==> config.mk <==
export PLATFORM = ihp-sg13g2
export DESIGN_NAME = refresh_scheduler
export DESIGN_NICKNAME = d
export VERILOG_FILES = /design/src/rtl/refresh_pkg.sv /design/src/rtl/refresh_rank_ctr.sv /design/src/rtl/refresh_scheduler.sv
export SDC_FILE = /design/constraint.sdc
export NUM_CORES = 1
export LEC_CHECK = 0
export ABC_AREA = 1
export BUFFER_PORTS_ARGS = -buffer_cell sg13g2_buf_2
export CAP_MARGIN = 20
export CORE_MARGIN = 20
export CORE_UTILIZATION = 40
export CTS_CLUSTER_SIZE = 6
export DETAILED_ROUTE_END_ITERATION = 6
export HOLD_SLACK_MARGIN = 0.12
export PLACE_DENSITY = 0.58
export SETUP_SLACK_MARGIN = 0.02
export SYNTH_ARGS = -nofsm -noshare
export SYNTH_HDL_FRONTEND = slang
export SYNTH_SLANG_ARGS = --single-unit
==> constraint.sdc <==
create_clock -name clk -period 2.16 [get_ports clk]
set_clock_uncertainty 0.1 [all_clocks]
set_input_delay 0.432 -clock clk [delete_from_list [all_inputs] [get_ports clk]]
set_output_delay 0.432 -clock clk [all_outputs]
set_load 0.005 [all_outputs]
==> src/rtl/refresh_pkg.sv <==
// Shared constants, width helpers and the owed-accumulator update encoding
// for the multi-rank refresh scheduler.
package refresh_pkg;

  localparam int CLK_MHZ          = 150;
  localparam int TREFI            = 1170;  // 7.8 us at CLK_MHZ
  localparam int DEFAULT_MAX_OWED = 8;

  function automatic int clog2(input int value);
    int result;
    result = 0;
    for (int i = 0; i < 32; i++) begin
      if ((1 << result) < value) result = result + 1;
    end
    return result;
  endfunction

  // Owed count must represent 0..max_owed inclusive.
  function automatic int owed_w(input int max_owed);
    return clog2(max_owed + 1);
  endfunction

  localparam int DEFAULT_OWED_W = owed_w(DEFAULT_MAX_OWED);

  typedef enum logic [1:0] {
    HOLD = 2'd0,
    INC  = 2'd1,
    DEC  = 2'd2
  } owed_op_e;

endpackage

==> src/rtl/refresh_rank_ctr.sv <==
// One rank: tREFI interval counter, tick pulse, owed-refresh accumulator,
// registered req/urgent flags and sticky overflow/ack errors.
module refresh_rank_ctr
  import refresh_pkg::*;
#(
  parameter int TREFI_CYCLES  = TREFI,
  parameter int CNT_W         = 24,
  parameter int MAX_OWED      = DEFAULT_MAX_OWED,
  parameter int URGENT_THRESH = 6,
  parameter int OWED_W        = owed_w(MAX_OWED),
  parameter int INIT_OFFSET   = 0
) (
  input  logic              clk,
  input  logic              rst_n,
  input  logic              en,
  input  logic              ack,
  input  logic              err_clr,
  output logic              req,
  output logic              urgent,
  output logic              tick,
  output logic [OWED_W-1:0] owed,
  output logic              ovf_err,
  output logic              ack_err
);

  logic [CNT_W-1:0]  cnt;
  logic              expire;
  owed_op_e          op;
  logic [OWED_W-1:0] owed_nxt;
  logic              ovf_set;
  logic              ack_set;

  // A coincident expiry and ack cancel out, so neither saturation error fires.
  always_comb begin
    expire   = en && (cnt == CNT_W'(TREFI_CYCLES - 1));
    op       = HOLD;
    owed_nxt = owed;
    ovf_set  = 1'b0;
    ack_set  = 1'b0;
    if (expire && !ack)      op = INC;
    else if (!expire && ack) op = DEC;
    case (op)
      INC: begin
        if (owed == OWED_W'(MAX_OWED)) ovf_set  = 1'b1;
        else                           owed_nxt = owed + OWED_W'(1);
      end
      DEC: begin
        if (owed == '0) ack_set  = 1'b1;
        else            owed_nxt = owed - OWED_W'(1);
      end
      default: owed_nxt = owed;
    endcase
  end

  always_ff @(posedge clk or negedge rst_n) begin
    if (!rst_n) begin
      cnt     <= CNT_W'(INIT_OFFSET);
      tick    <= 1'b0;
      owed    <= '0;
      req     <= 1'b0;
      urgent  <= 1'b0;
      ovf_err <= 1'b0;
      ack_err <= 1'b0;
    end else begin
      if (en) begin
        cnt  <= expire ? '0 : cnt + CNT_W'(1);
        tick <= expire;
      end else begin
        tick <= 1'b0;
      end
      owed   <= owed_nxt;
      req    <= (owed_nxt != '0);
      urgent <= (owed_nxt >= OWED_W'(URGENT_THRESH));
      // Set wins over a simultaneous clear.
      if (ovf_set)      ovf_err <= 1'b1;
      else if (err_clr) ovf_err <= 1'b0;
      if (ack_set)      ack_err <= 1'b1;
      else if (err_clr) ack_err <= 1'b0;
    end
  end

endmodule

==> src/rtl/refresh_scheduler.sv <==
// Multi-rank refresh interval scheduler: one staggered rank controller per
// rank; this level only fans vectors out to the ranks and packs results back.
module refresh_scheduler
  import refresh_pkg::*;
#(
  parameter int NUM_RANKS     = 2,
  parameter int TREFI_CYCLES  = TREFI,
  parameter int CNT_W         = 24,
  parameter int MAX_OWED      = DEFAULT_MAX_OWED,
  parameter int URGENT_THRESH = 6
) (
  input  logic                                     clk,
  input  logic                                     rst_n,
  input  logic                                     en,
  input  logic [NUM_RANKS-1:0]                     ref_ack,
  input  logic                                     err_clr,
  output logic [NUM_RANKS-1:0]                     ref_req,
  output logic [NUM_RANKS-1:0]                     ref_urgent,
  output logic [NUM_RANKS-1:0]                     tick,
  output logic [NUM_RANKS*owed_w(MAX_OWED)-1:0]    owed_cnt,
  output logic [NUM_RANKS-1:0]                     ovf_err,
  output logic [NUM_RANKS-1:0]                     ack_err
);

  localparam int RANK_OWED_W = owed_w(MAX_OWED);

  for (genvar r = 0; r < NUM_RANKS; r++) begin : g_rank
    refresh_rank_ctr #(
      .TREFI_CYCLES (TREFI_CYCLES),
      .CNT_W        (CNT_W),
      .MAX_OWED     (MAX_OWED),
      .URGENT_THRESH(URGENT_THRESH),
      .OWED_W       (RANK_OWED_W),
      .INIT_OFFSET  (r * (TREFI_CYCLES / NUM_RANKS))
    ) u_rank (
      .clk    (clk),
      .rst_n  (rst_n),
      .en     (en),
      .ack    (ref_ack[r]),
      .err_clr(err_clr),
      .req    (ref_req[r]),
      .urgent (ref_urgent[r]),
      .tick   (tick[r]),
      .owed   (owed_cnt[r*RANK_OWED_W +: RANK_OWED_W]),
      .ovf_err(ovf_err[r]),
      .ack_err(ack_err[r])
    );
  end

endmodule

; ---- Word-level counts from Yosys, hierarchy flattened
; Cells that the tools add are included.
[word_totals]
ff_bits = 66
inputBits = 6
output_inout_bits = 18
word_cells = 75
[classes]
add_sub_neg = 6
order_cmp = 2
eq_ne = 8
mux = 27
reduce_logical = 18
[op_table]
columns = operator, n
row1 = $add 24x1->24 const B, 2
row2 = $eq 24x11->1 const B, 2
row3 = $mux 24, 2
row4 = $mux 4, 4
row5 = $pmux 4 s2, 2
row6 = $mux 1, 15
row7 = $add 4x1->4 const B, 2
row8 = $eq 4x4->1 const B, 2
row9 = $ge 4x3->1 const B, 2
row10 = $logic_not 4->1, 2
row11 = $mux 2, 4
row12 = $reduce_bool 2->1, 4
row13 = $reduce_bool 4->1, 2
row14 = $sub 4x1->4 const B, 2
row15 = $logic_and 1x1->1, 6
row16 = $eq 2x1->1 const B, 2
row17 = $eq 2x2->1 const B, 2
row18 = $logic_not 1->1, 4

; ---- Depth between registers and ports, before layout
; Gate-level depths: netlist of the first run.
[depth]
ltp_word = 9
mapped_depth = 13
depth_no_buf = 13

; ---- Cells and area by module
; A second synthesis of the first run with hierarchy kept.
[unflattened]
cells_unflattened = 348
area_unflattened_um2 = 5709.9
[modules_own_cells]
columns = module, n_inst, cells_per_inst, area_each_um2, seq_area_each_um2
row1 = refresh_rank_ctr (g_rank[1].u_rank), 1, 176, 2872.2, 1616.6
row2 = refresh_rank_ctr (g_rank[0].u_rank), 1, 172, 2837.7, 1616.6

; ---- Least setup slack after synthesis of the first run
; Ideal clock, no wire load.
[synth_timing]
path_kind = input port to flip-flop
start = input en
end = register g_rank[0].u_rank.cnt[17]
setup_time_ps = 124
t_arrival_ps = 1375
required_ps = 1936
setup_slack_ps = 561
cell_stages = 7
path_buffers = 0
path_cell_list = nand2_2 > nor2_2 > nand3_1 > nor3_2 > nand4_1 > nor3_1 > xor2_1
[synth_between]
elab_chain_cells = 2
[synth_lines]
columns = element, line_no
row1 = from (decl), refresh_scheduler.sv:14  ; input logic en,
row2 = $logic_and 1x1->1, refresh_rank_ctr.sv:35  ; expire = en && (cnt == CNT_W'(TREFI_CYCLES - 1));
row3 = $mux 24, refresh_rank_ctr.sv:66  ; cnt <= expire ? '0 : cnt + CNT_W'(1);
row4 = to (signal assigned), refresh_rank_ctr.sv:57  ; cnt <= CNT_W'(INIT_OFFSET);
row5 = to (signal assigned), refresh_rank_ctr.sv:66
row6 = to (decl), refresh_rank_ctr.sv:26  ; logic [CNT_W-1:0] cnt;
; Parallel ways exist; a longest one is shown, timed or not.
; A chain may end at the register's enable or synchronous reset.

; ---- Worst setup path after layout of the first run
[layout_timing]
start = register g_rank[1].u_rank.cnt[9]
end = register g_rank[1].u_rank.cnt[23]
[layout_between]
elab_chain_cells = 3
[layout_lines]
columns = element, line_no
row1 = from (decl), refresh_rank_ctr.sv:26
row2 = from (signal assigned), refresh_rank_ctr.sv:57
row3 = from (signal assigned), refresh_rank_ctr.sv:66
row4 = branches (longest 2 deep; another with $add 24x1->24), --
row5 = $mux 24 *, refresh_rank_ctr.sv:66
; Every way passes the cells marked *.

==> results of run 1 <==
-- worst register-to-register path, stage delays in order (launching register included) --
cell and delay (ns):
dfrbpq_1 0.24, nand3b_1 0.16, nor2_1 0.08, nand2_1 0.11, nor2_2 0.12, nand3_1 0.15, nor2_1 0.12, nand2_1 0.11
nor2_2 0.10, nand2_1 0.06, nand2_1 0.04, nand2_1 0.04
-- kinds of logic (layout without fill, tap and decap cells) --
logic type / count (synthesis) / count (layout) / share of synthesized area
AND/OR/NAND/NOR: 257 / 257 / 0.331
buffers and inverters: 71 / 133 / 0.0640
flip-flops: 66 / 66 / 0.507
XOR/XNOR: 29 / 29 / 0.0659
AO/OA/AOI/OAI: 23 / 23 / 0.0327
-- cells in the mapped netlist, drive strengths merged --
| library cell | count | share of area |
|---|---|---|
| nor3 | 21 | 0.033 |
| a21oi | 14 | 0.020 |
| o21ai | 9 | 0.013 |
| buf | 11 | 0.013 |
| nor4 | 5 | 0.0085 |
| inv | 60 | 0.051 |
| and2 | 1 | 0.0014 |
| nand2 | 84 | 0.097 |
| nand2b | 11 | 0.016 |
| nand3b | 1 | 0.0020 |
| nand3 | 41 | 0.058 |
| dfrbpq | 66 | 0.51 |
| nand4 | 9 | 0.015 |
| nor2b | 6 | 0.0085 |
| and3 | 1 | 0.0020 |
| xnor2 | 20 | 0.045 |
| nor2 | 77 | 0.089 |
| xor2 | 9 | 0.020 |
-- per-layer routing --
metal	wire, um	vias up	share of wire	GRT usage
Metal2	5950	1218	0.58	0.135
Metal1	-	1582	-	-
Metal3	4270	36	0.41	0.0816
Metal4	98	0	0.0095	0
Metal5	0	-	0	0
-- flip-flops by register name, summed over array words and instances (netlist names) --
signal	count
g_rank.u_rank.ack_err	2
g_rank.u_rank.ovf_err	2
g_rank.u_rank.owed	8
g_rank.u_rank.urgent	2
g_rank.u_rank.cnt	48
g_rank.u_rank.tick	2
g_rank.u_rank.req	2
-- layout by cell type (no fill, tap or decap) --
cell type	instances
xor2_1	9
inv_1	74
buf_1	19
nor2_1	74
dfrbpq_1	66
nor3_1	18
a21oi_1	14
nand2_1	82
nand2b_1	11
nand2_2	2
and3_1	1
buf_2	23
nor2_2	3
nor2b_1	6
and2_1	1
xnor2_1	20
nand4_1	9
buf_4	1
o21ai_1	9
nor4_1	5
nor3_2	3
buf_8	16
nand3b_1	1
nand3_1	41
-- power breakdown --
group	internal [mW]	total (mW)	switching (mW)
Combinational	0.218	0.510	0.292
Sequential	1.92	2.04	0.124
Clock	0.576	0.931	0.354
-- final cells by class --
class                      count  area [um^2]  share of cell area
clock buffer                  17          392              0.0551
clock inverter                14         76.2              0.0107
inverter                      60          327              0.0459
multi-input combinational    309         2740               0.385
sequential                    66         3230               0.454
timing repair buffer          42          347              0.0487
-- how the worst max path moves through the flow --
stage / endpoint / slack (ns) / cells past startpoint
global route: g_rank[1].u_rank.cnt[23] / 0.44 / 11
finish: g_rank[1].u_rank.cnt[23] / 0.63 / 11
CTS: g_rank[0].u_rank.cnt[23] / 0.61 / 9
global placement: g_rank[0].u_rank.cnt[23] / 0.28 / 9
floorplan: g_rank[0].u_rank.cnt[17] / 0.56 / 7
detailed placement: g_rank[0].u_rank.cnt[23] / 0.27 / 9
==> flow_results.org, run 1 <==
** Status
- Run status :: finished with violations
- Violations in the final reports :: max-fanout violations

** Layout
- Total Nets Final :: about 500
- Of the cells placed in the final design, the portion with a size suffix greater than 1 is 0.0945.
- After routing the design area is 7120 um^2.
- Compared with the post-synthesis result, the final layout area differs by 11.5%.
- After the flow finishes, the layout carries non-filler instances totaling 508.
- The layout has 932 filler cells.
- Number of diodes added for antenna fixing :: 0
- At the end of the flow the core is filled with cells to 0.468.

** Setup path
- Tracing the worst setup path back leads to its startpoint at g_rank[1].u_rank.cnt[9].
- Kind of cell adding the most delay to the critical path :: simple AND/OR/NAND/NOR gates
- Startpoint Class :: flip-flop
- On the worst path, the slowest cell contributes a delay of 0.24 ns.
- Worst EP arrival :: 1.64 ns
- Crit. End Element :: flip-flop
- In this run the worst path has a maximum fanout of 6.
- The setup check on the worst reg-to-reg path leaves a slack of 0.63 ns.
- Worst setup path category :: flip-flop to flip-flop
- The signal on the critical path passes through nand3b_1, nor2_1, nand2_1, nor2_2, nand3_1, nor2_1, nand2_1, nor2_2, nand2_1, nand2_1, nand2_1.
- Cell with the largest stage delay on the worst path :: dfrbpq_1
- The worst register-to-register path begins at g_rank[1].u_rank.cnt[9].
- Capture point of the worst reg-to-reg path :: g_rank[1].u_rank.cnt[23]
- The number of buffers and inverters on the critical path is 0.
- Req. time, crit path :: around 2.3 ns
- Cell seen most often among critical-path stages :: nand2_1
- Counting cells, the worst reg-to-reg path comes to 11.

** Power
- Total leakage power :: roughly 530 nW
- Worst voltage drop across the vdd grid :: 6.56 mV
- In this run the power density over the cells is 490 nW/um^2.
- The design draws between 3 and 4 mW.

** Detailed routing
- After detailed routing, the average wire length per cell comes to 20.3 um.
- Vias per cell :: 5.58
- In the routed design, unresolved DRC markers number 0.
- Vias after detailed routing :: 2,836
- The first routing iteration left 93 violations.
- In this run the remaining antenna-violating nets after routing total 0.
- Number of iterations in the first detailed-routing pass :: 4
- Sum of routed wire length over all layers :: 10.3 mm

** Clocking
- In this run the number of H-tree levels came out at 4.
- Reg clk slew, reported paths :: 0.03 ns
- The clock drives 66 sinks.
- In this run, post-CTS repair resized a total of 0 instances.
- Counting along the longest clock path gives a buffer depth of 2.
- Post-CTS Hold Fix Bufs :: 0
- Root buffer selected by CTS :: buf_4
- Buffers inserted during post-CTS setup optimization :: 0
- Worst-skew pair later-pin latency :: around 0.33 ns
- TritonCTS built the clock tree.
- Number of CTS-inserted buffers :: 17

** Placement
- Once detailed placement completed, the half-perimeter wirelength came to roughly 8 mm.
- Once placement completed, the tool counted placed cells totaling 477.
- The congestion estimate from routability-driven global placement came to between 0.4 and 0.5.
- Post-placement worst setup slack :: 0.270 ns
- # port buffers :: 23
- The placed instances occupy a cell area of approximately 6600 um^2.

** Global routing
- Maximum number of pins on one net before global-route repair :: 17
- First-pass GRT wire length :: approximately 17 mm
- The number of global-route vias before repair is approximately 2,900.
- The initial antenna violation count was 0.
- Overall track demand over capacity in global routing :: 0.0527
- Grt total ovfl :: 0

** Yosys
- Avg Inst Size Synth :: 14.3 um^2
- Synthesis produced around 450 cells.
- In this run, distinct cell masters in the synthesized netlist total 22.
- Number of storage elements in the synthesis netlist :: 66
- The number of nets in the synthesized netlist is 452.
- Proportion of synthesized chip area in sequential cells :: 0.507
- For this run, the number of Yosys warnings is 1.
- The mapped netlist covers about 6400 um^2.

** Floorplan
- The die covers 27,700 um^2.
- For this floorplan the total number of well-tap instances is 0.
- Die span in x :: 166 um
- The floorplan has 32 rows.
- I/O pin cnt :: 24
- From bottom edge to top edge, the die measures 166 um.
- Initial Util :: 0.420
- Placeable core area :: 15,200 um^2

** Timing
- Number of max-fanout violations in the final report :: 1
- Remaining max-slew budget at the tightest pin :: 0.895
- Final hold analysis gives a worst-case slack of 0.190 ns.
- The smallest clock period supported by the final layout is computed as ~1.5 ns.
- Setup repair after global routing left no endpoint under its margin.
- Fin. Hold Viols :: 0
- In the final timing run, aggregate negative setup slack is 0 ns.
- Based on the critical path, the design can be clocked at up to around 660 MHz.
- For the pin with the worst max-slew slack, the measured transition is 0.263 ns.
- The number of pins with negative max-slew slack in the final report was 0.
- Dividing the final minimum period by the clock period gives 0.707.
- Count of final setup violators :: 0
- Across all setup checks in the final design, the least slack found is 0.634 ns.

** Min path
- Hold Path Origin :: g_rank[1].u_rank.cnt[19]
- The path class of the tightest hold or removal check is flip-flop to flip-flop.
- The worst hold path terminates at g_rank[1].u_rank.cnt[19].
- Along the worst hold path, the cell count comes to 1.

** Job
- Number of violations of the max-capacitance limit :: 0
Note: power is estimated with default switching activity, not from simulation.
==> run 2: changes to the inputs <==
- ABC_AREA: 1 -> 0
- PLACE_DENSITY: 0.58 -> 0.6
- clock period: 2.16 -> 1.3 ns (I/O delays scaled with it)
==> run 2 against run 1 <==
Net effect:
- the run ends with max-fanout violations, negative setup slack unresolved
- area after synthesis down 7.2%
- routed wire length down 1.4%
- sequential share of layout area down 3.2 points
- sequential power up 65%
- non-clock buffer count up 103
- utilization up 7.3 points
- worst hold slack worse by 0.0059 ns
- combinational power up 98%
- global-route usage up 0.20 points
- register-to-register slack worse by 0.73 ns
- final area up 8.2%
- cell count down 4.7%
- largest cell class unchanged
==> flow_results.org, run 2 <==
** Status
- Run status :: finished with violations
- Violations in the final reports :: max-fanout violations, negative setup slack

** Timing
- The final hold slack is 0.184 ns (-0.00593 ns).
- The worst path setup slack after routing is -0.0923 ns (-0.726 ns).
- TNS Setup :: -0.940 ns (-0.940 ns)
- The final hold violation count is 0 (unchanged).
- The number of pins with negative max-slew slack in the final report was 0 (unchanged).
- Final clock period utilization by the worst path :: 1.07 (+0.364)
- Count of final setup violators :: 23 (+23)
- Worst Max-Slew Pin Slew :: 0.227 ns (-0.0364 ns)
- Number of max-fanout violations in the final report :: 1 (unchanged)
- The top achievable clock speed was 718 MHz (+9.6%).
- Final worst path period need :: 1.39 ns (-0.134 ns)
- Remaining max-slew budget at the tightest pin :: 0.910 (+0.0145)
- Setup repair after global routing could not meet its margin everywhere.

** Setup path
- Maximum fanout along the worst path :: 3 (-3)
- Worst setup path category :: flip-flop to flip-flop
- The worst setup path is captured at a flip-flop.
- Kind of cell adding the most delay to the critical path :: simple AND/OR/NAND/NOR gates
- STA classifies the critical path startpoint as a flip-flop.
- Worst EP arrival :: 1.51 ns (-0.13 ns)
- Register-to-Register Setup Slack :: -0.09 ns (-0.73 ns)
- Req. time, crit path :: 1.41 ns (-0.86 ns)
- Cell with the largest stage delay on the worst path :: dfrbpq_2
- Crit path cell chain :: buf_2, nand4_1, nor4_2, and3_2, and4_1, buf_1, nand2_2, xnor2_1
- Worst path bufs/invs :: 2 (+2)
- Critical Path Max Stage Delay :: 0.19 ns (-0.05 ns)

** Clocking
- The number of sinks on the clock net was 66 (unchanged).
- CTS H-tree depth :: 4 (unchanged)
- Root buffer selected by CTS :: buf_4
- CTS max path bufs :: 2 (unchanged)
- Number of CTS-inserted buffers :: 17 (unchanged)
- The clock latency at the later pin of the worst-skew pair was 0.33 ns (about the same).
- The clock transition at the register clock pins on the worst setup and hold paths after CTS came to 0.03 ns (about the same).
- TritonCTS clock tree :: done

** Detailed routing
- The routed via count was 2,687 (-5.3%).
- The final wirelength came to 10.2 mm (-1.4%).
- The DRC violation total after the first TritonRoute iteration was 90 (-3.2%).
- The post-detailed-route count of antenna-violating nets came to 0 (unchanged).
- The total length of routed Metal4 wires is 61 um (-38%).
- The routed length per instance came to 21.0 um (+3.5%).
- The total length of routed Metal3 wires was 4.06 mm (-4.9%).
- The number of remaining DRC errors is 0 (unchanged).
- Vias per cell :: 5.55 (-0.56%)
- Number of iterations in the first detailed-routing pass :: 4 (unchanged)
- The wire length the detailed router placed on Metal2 came to 6.06 mm (+1.8%).

** Yosys
- Main synth FF type :: dfrbpq_1
- The Yosys warning count came to 1 (unchanged).
- Leading cell types by total area after synthesis :: dfrbpq_1 55%, xnor2_1 9.1%, nor2_1 3.3%
- The synthesized instance count was 325 (-27%).
- Avg Inst Size Synth :: 18.2 um^2 (+27%)
- The net count after synthesis came to 331 (-27%).
- The share of the synthesized area in the top cell type was 0.546 (+0.0394).
- Yosys instantiated no cell more often than dfrbpq_1.
- Most used standard cells in the synthesized netlist :: 66 x dfrbpq_1, 37 x xnor2_1, 27 x nor2_1
- The distinct cell type count of the synthesized netlist was 31 (+41%).
- The area of the mapped netlist came to 5920 um^2 (-7.2%).
- Summed over all instances, the cell type with the most area after synthesis is dfrbpq_1.
- Number of storage elements in the synthesis netlist :: 66 (unchanged)
- The proportion of synthesized chip area in sequential cells was 0.546 (+0.0394).

** Layout
- The final antenna diode count is 0 (unchanged).
- Largest register by flop count :: g_rank.u_rank.cnt
- Area Overhead vs Synth :: 30.0%
- Leading registers by flop count :: g_rank.u_rank.cnt x48, g_rank.u_rank.owed x8
- The total number of nets in the final design is 478 (-4.8%).
- Fraction of layout instances using a drive strength above 1 :: 0.221 (+0.127)
- Fraction of the core area covered by cells at the end of the flow :: 0.541 (+0.0731)
- In the layout the commonest cells are 93 x buf_1, 56 x dfrbpq_1, 43 x buf_2.
- Max FFs per register :: 48 (unchanged)
- Most common cell after layout, fill and taps aside :: buf_1

** Power
- The total chip power was 5.93 mW (+70%).
- The total power per unit cell area came to 770 nW/um^2 (+57%).
- The leakage power was 455 nW (-14%).
- Relative contribution of combinational cells to total power :: 0.170 (+0.024)
- The power spent charging and discharging nets is 1.26 mW (+63%).
- The sequential fraction of design power came to 0.566 (-0.021).
- The peak ir drop on the vdd network came to 17.2 mV (+160%).
- Internal Pwr Total :: 4.67 mW (+72%)
- The switching portion of total power was 0.212 (-0.00879).
- The share of total power in the clock network came to 0.263 (-0.004).

** Global routing
- The number of global-route vias before repair came to 2,806 (-4.6%).
- Grt total ovfl :: 0 (unchanged)
- The wire length of the first global-routing pass is 16.5 mm (-4.2%).
- The maximum number of pins on one net before global-route repair came to 17 (unchanged).
- Overall track demand over capacity in global routing :: 0.0547 (+0.00202)
- Number of antenna violations at the first check in global routing :: 0 (unchanged)

** Floorplan
- I/O pin cnt :: 24 (unchanged)
- Die Y-Extent :: 162 um (-2.8%)
- Die Area :: 26,100 um^2 (-5.5%)
- The die span in x is 162 um (-2.8%).
- Number of tapcells :: 0 (unchanged)
- The site row count came to 31 (-3.1%).
- The initial standard-cell utilization of the core is 0.416 (-0.00344).
- Placeable core area :: 14,200 um^2 (-6.5%)

** Job
- The number of maximum-capacitance constraint violations was 0 (unchanged).

** Placement
- # port buffers :: 23 (unchanged)
- Detailed-placement wirelength estimate :: 7.24 mm (-9.9%)
- Routability Congestion :: 0.484 (+2.5%)

** Min path
- The tightest min-delay check is of the input port to flip-flop type.
## run 2: per-stage QoR
step | instance area, um^2 | setup slack, ns | instances
6_report | 7700 | -0.0923 | 484
3_5_place_dp | 6770 | -0.195 | 431
5_1_grt | 7700 | -0.172 | 484
3_3_place_gp | 6770 | -0.148 | 431
4_1_cts | 7510 | -0.0636 | 478
2_1_floorplan | 5950 | -0.180 | 325
## run 2: worst paths after layout
kind | from | end | cells after the start
setup / recovery | g_rank[0].u_rank.cnt[2] | g_rank[0].u_rank.cnt[20] | 8
hold / removal | en | g_rank[1].u_rank.cnt[0] | 4
setup reg to reg | g_rank[0].u_rank.cnt[2] | g_rank[0].u_rank.cnt[20] | 8
hold reg to reg | g_rank[0].u_rank.cnt[23] | g_rank[0].u_rank.cnt[23] | 1
max in group asynchronous | rst_n | g_rank[0].u_rank.tick | 4
min in group asynchronous | rst_n | g_rank[1].u_rank.cnt[2] | 2
## run 2: per-layer routing
metal / GRT usage / vias to the layer above / part of all wire
Metal1: - / 1475 / -
Metal2: 0.143 / 1193 / 0.60
Metal3: 0.0831 / 19 / 0.40
Metal4: 0 / 0 / 0.0060
Metal5: 0 / - / 0
## run 2: logic make-up after synthesis
logic type                count (synthesis)  synth area share
muxes                                     2           0.00613
AOI/OAI and AO/OA                        23            0.0410
DFF                                      66             0.546
and+or+nand+nor                         153             0.248
buffers and inverters                    31            0.0368
xor gates and xnor gates                 50             0.123
## run 2: power groups by stage
stage / logic (mW) / clock network, mW / registers (mW)
6_report: 1.01 / 1.56 / 3.36
5_1_grt: 1.11 / 1.67 / 3.39
4_1_cts: 0.955 / 1.59 / 3.35
3_5_place_dp: 0.865 / 0 / 3.36
3_3_place_gp: 0.851 / 0 / 3.35
2_1_floorplan: 0.466 / 0 / 3.37
## run 2: cell type report
type,count,area [um^2]
clock buffers,17,392
clock inverters,14,76.2
fillers,782,6530
inverters,14,78.0
multi-input cells,228,2650
flip-flops and latches,66,3250
repair buffers,145,1250
## run 2: worst register-to-register path: stages (launching register included)
cell and delay (ns):
dfrbpq_2 0.19, buf_2 0.08, nand4_1 0.16, nor4_2 0.15, and3_2 0.19, and4_1 0.17
buf_1 0.09, nand2_2 0.05, xnor2_1 0.09
## run 2: what timing repair did
action | 4_1_cts | 5_1_grt
resized for setup | 28 | 24
hold endpoints to repair | 6 | 0
endpoints found under the setup margin | 31 | 39
setup buffers | 12 | 11
pin swaps | 16 | 24
cloned | 0 | 0
hold buffers | 4 | 0
==> run 3: changes to the inputs <==
- CORE_UTILIZATION: 40 -> 55
- PLACE_DENSITY: 0.6 -> 0.76
- clock period: 1.3 -> 1.6 ns (I/O delays scaled with it)
==> run 3 against run 2 <==
Net effect:
- the run ends with max-fanout violations unresolved
- non-clock buffer count shrank 70
- worst hold slack lost 0.043 ns
- largest power group unchanged
- critical endpoint is now g_rank[1].u_rank.cnt[13]
- sequential share of layout area grew 4.7 points
- highest routed layer unchanged
==> flow_results.org, run 3 (synthesized netlist as in run 2, its figures left out) <==
** Detailed routing
- Vias after detailed routing :: 2,398 (-11%)
- The number of remaining DRC errors is 0 (unchanged).
- The number of detailed-route iterations in the first pass was 4 (unchanged).
- Metal3 Routed Length :: 3.68 mm (-9.3%)
- DRT Metal2 WL :: 5.54 mm (-8.6%)
- Number of DRC markers in iteration 0 :: 121 (+34%)
- The final wirelength is 9.30 mm (-8.6%).
- Vias per cell :: 5.79 (+4.3%)
- The total length of routed Metal4 wires came to 79 um (+30%).
- Routed wire length per instance :: 22.5 um (+6.8%)
- The post-detailed-route count of antenna-violating nets was 0 (unchanged).

** Setup path
- Worst path bufs/invs :: 2 (unchanged)
- Worst setup path category :: flip-flop to flip-flop
- Grouping stages by cell kind, the critical path spends the most delay in simple AND/OR/NAND/NOR gates.
- Walking the worst path, the cells encountered are nand3b_1, nor4_2, nand4_1, buf_1, buf_1, nor2_1, nand3_1, xnor2_1.
- The arrival time reported for the critical path endpoint is 1.65 ns (+0.14 ns).
- The worst setup path is captured at a flip-flop.
- The most numerous cell type found on the critical path is buf_1.
- The most critical setup path has its startpoint at g_rank[1].u_rank.cnt[1].
- Cell with the largest stage delay on the worst path :: dfrbpq_1
- The delay contributed by the slowest stage of the critical path came to 0.24 ns (+0.05 ns).
- STA classifies the critical path startpoint as a flip-flop.
- The worst register-to-register path begins at g_rank[1].u_rank.cnt[1].
- The highest net fanout along the worst path was 5 (+2).
- Req. time, crit path :: 1.71 ns (+0.30 ns)

** Power
- The total chip power came to 4.59 mW (-23%).
- The share of total power in the clock network is 0.273 (+0.010).
- Switching part of the total power :: 0.204 (-0.00811)
- The combinational group share of total power is 0.126 (-0.044).
- Flop pwr share :: 0.601 (+0.035)
- The internal power consumption is 3.65 mW (-22%).
- Total leakage power :: 238 nW (-48%)
- Worst voltage drop across the vdd grid :: 13.2 mV (-24%)
- The total power per unit cell area came to 666 nW/um^2 (-14%).
- Net switching power :: 0.937 mW (-26%)

** Layout
- The flip-flop count of the largest register after layout was 48 (unchanged).
- The utilization after layout was 0.679 (+0.139).
- Most frequent cells in the layout :: 66 x dfrbpq_1, 42 x buf_1, 37 x xnor2_1
- Area Overhead vs Synth :: 16.4%
- Combined flip-flop and latch cell area :: 3230 um^2 (-0.56%)
- Most common cell after layout, fill and taps aside :: dfrbpq_1
- More flip-flops sit in one register than any other, and that register is g_rank.u_rank.cnt.
- Fin area :: 6890 um^2 (-10%)
- The area of the multi-input gates is 2470 um^2 (-6.6%).
- Leading registers by flop count :: g_rank.u_rank.cnt x48, g_rank.u_rank.owed x8
- The final antenna diode count was 0 (unchanged).
- The total number of nets in the final design came to 408 (-15%).
- Fraction of layout instances using a drive strength above 1 :: 0.135 (-0.0858)
- The number of inserted filler cells in the final layout was 507 (-35%).

** Global routing
- The remaining global-route overflow came to 0 (unchanged).
- Overall track demand over capacity in global routing :: 0.0651 (+0.0104)
- The wire length of the first global-routing pass was 14.9 mm (-9.6%).
- The maximum number of pins on one net before global-route repair was 17 (unchanged).
- The number of global-route vias before repair is 2,429 (-13%).
- The initial antenna violation count is 0 (unchanged).

** Timing
- The transition at the pin with the smallest max-transition slack is 0.241 ns (+0.0144 ns).
- The final clock period utilization by the worst path was 0.957 (-0.114).
- Remaining max-slew budget at the tightest pin :: 0.904 (-0.00575)
- TNS Setup :: 0 ns (+0.940 ns)
- The final hold violation count is 0 (unchanged).
- The number of pins with negative max-slew slack in the final report was 0 (unchanged).
- Number of max-fanout violations in the final report :: 1 (unchanged)
- The minimum period implied by the final worst setup slack was 1.53 ns (+0.139 ns).
- Count of final setup violators :: 0 (-100%)
- Top achievable clock speed :: 653 MHz (-9.1%)
- The worst path setup slack after routing was 0.0689 ns (+0.161 ns).

** Clocking
- The total clock buffers created by CTS came to 17 (unchanged).
- The clock latency at the later pin of the worst-skew pair was 0.33 ns (about the same).
- The number of sinks on the clock net is 66 (unchanged).
- Root buffer selected by CTS :: buf_4
- CTS max path bufs :: 2 (unchanged)
- Reg clk slew, reported paths :: 0.03 ns (about the same)
- TritonCTS built the clock tree.
- CTS H-tree depth :: 4 (unchanged)

** Placement
- The number of buffers added on ports was 23 (unchanged).
- Cell area reported after detailed placement :: 6340 um^2 (-6.3%)
- Post-placement worst setup slack :: -0.0328 ns (+0.162 ns)
- The half-perimeter wire length of the detailed placement result came to 6.73 mm (-7.0%).
- The final weighted congestion of routability-driven global placement was 0.487 (+0.70%).

** Floorplan
- The area of the core region is 10,100 um^2 (-29%).
- I/O pin cnt :: 24 (unchanged)
- Row count :: 26 (-16%)
- Die span in x :: 144 um (-11%)
- The height of the die is 144 um (-11%).
- Number of tapcells :: 0 (unchanged)
- The initial standard-cell utilization of the core is 0.584 (+0.168).
- The die footprint was 20,700 um^2 (-21%).

** Min path
- In this run the worst hold path is classified as input port to async pin.

** Status
- Violations in the final reports :: max-fanout violations
- Run status :: finished with violations

** Job
- The number of maximum-capacitance constraint violations came to 0 (unchanged).
[run 3: cell count changes in the layout (fill, tap and decap cells not counted), moves of 3 or more]
| cell | previous run | this run |
|---|---|---|
| buf_1 | 93 | 42 |
| buf_2 | 43 | 29 |
| buf_8 | 21 | 17 |
| dfrbpq_1 | 56 | 66 |
| dfrbpq_2 | 10 | 0 |
| nand2_1 | 22 | 26 |
| nand2_2 | 4 | 0 |
| nor3_1 | 8 | 11 |
| nor3_2 | 4 | 1 |
| nor4_1 | 3 | 14 |
| nor4_2 | 15 | 4 |
[run 3: repair_timing]
action                                  4_1_cts  5_1_grt
resized for setup                             0        1
setup buffers                                 0        6
hold buffers                                  1        1
endpoints found under the hold margin         1        1
endpoints found under the setup margin        0        8
[run 3: through the flow]
step,hold slack (ns),instances
finish,0.141,414
global route,0.122,414
CTS,0.123,407
detailed placement,0.180,375
global placement,0.175,375
floorplan,0.156,325
[run 3: worst paths after layout]
check / end / depth (start not counted) / slack, ns
worst max-delay path: g_rank[1].u_rank.cnt[13] / 8 / 0.07
worst min-delay path: g_rank[0].u_rank.cnt[18] / 1 / 0.14
worst max register to register: g_rank[1].u_rank.cnt[13] / 8 / 0.07
worst min register to register: g_rank[1].u_rank.cnt[0] / 1 / 0.19
max in group asynchronous: g_rank[1].u_rank.cnt[8] / 3 / 0.86
min in group clk: g_rank[0].u_rank.cnt[0] / 3 / 0.16
[run 3: area by class of cell]
type	instances	area share
Timing Repair Buffer	75	0.0927
Clock inverter	14	0.0111
Multi-Input combinational cell	228	0.359
Clock buffer	17	0.0569
Sequential cell	66	0.469
Inverter	14	0.0111
[run 3: per-layer routing]
| metal | part of all wire | global-route usage | up-vias |
|---|---|---|---|
| Metal5 | 0 | 0 | - |
| Metal4 | 0.0085 | 0 | 0 |
| Metal3 | 0.40 | 0.0947 | 21 |
| Metal2 | 0.60 | 0.175 | 1045 |
| Metal1 | - | - | 1332 |
[run 3: power by group through the flow]
| stage | combinational [mW] | sequential [mW] | clock (mW) |
|---|---|---|---|
| floorplan | 0.376 | 2.74 | 0 |
| global placement | 0.533 | 2.77 | 0 |
| detailed placement | 0.551 | 2.78 | 0 |
| CTS | 0.564 | 2.76 | 1.27 |
| global route | 0.637 | 2.78 | 1.34 |
| finish | 0.578 | 2.76 | 1.25 |
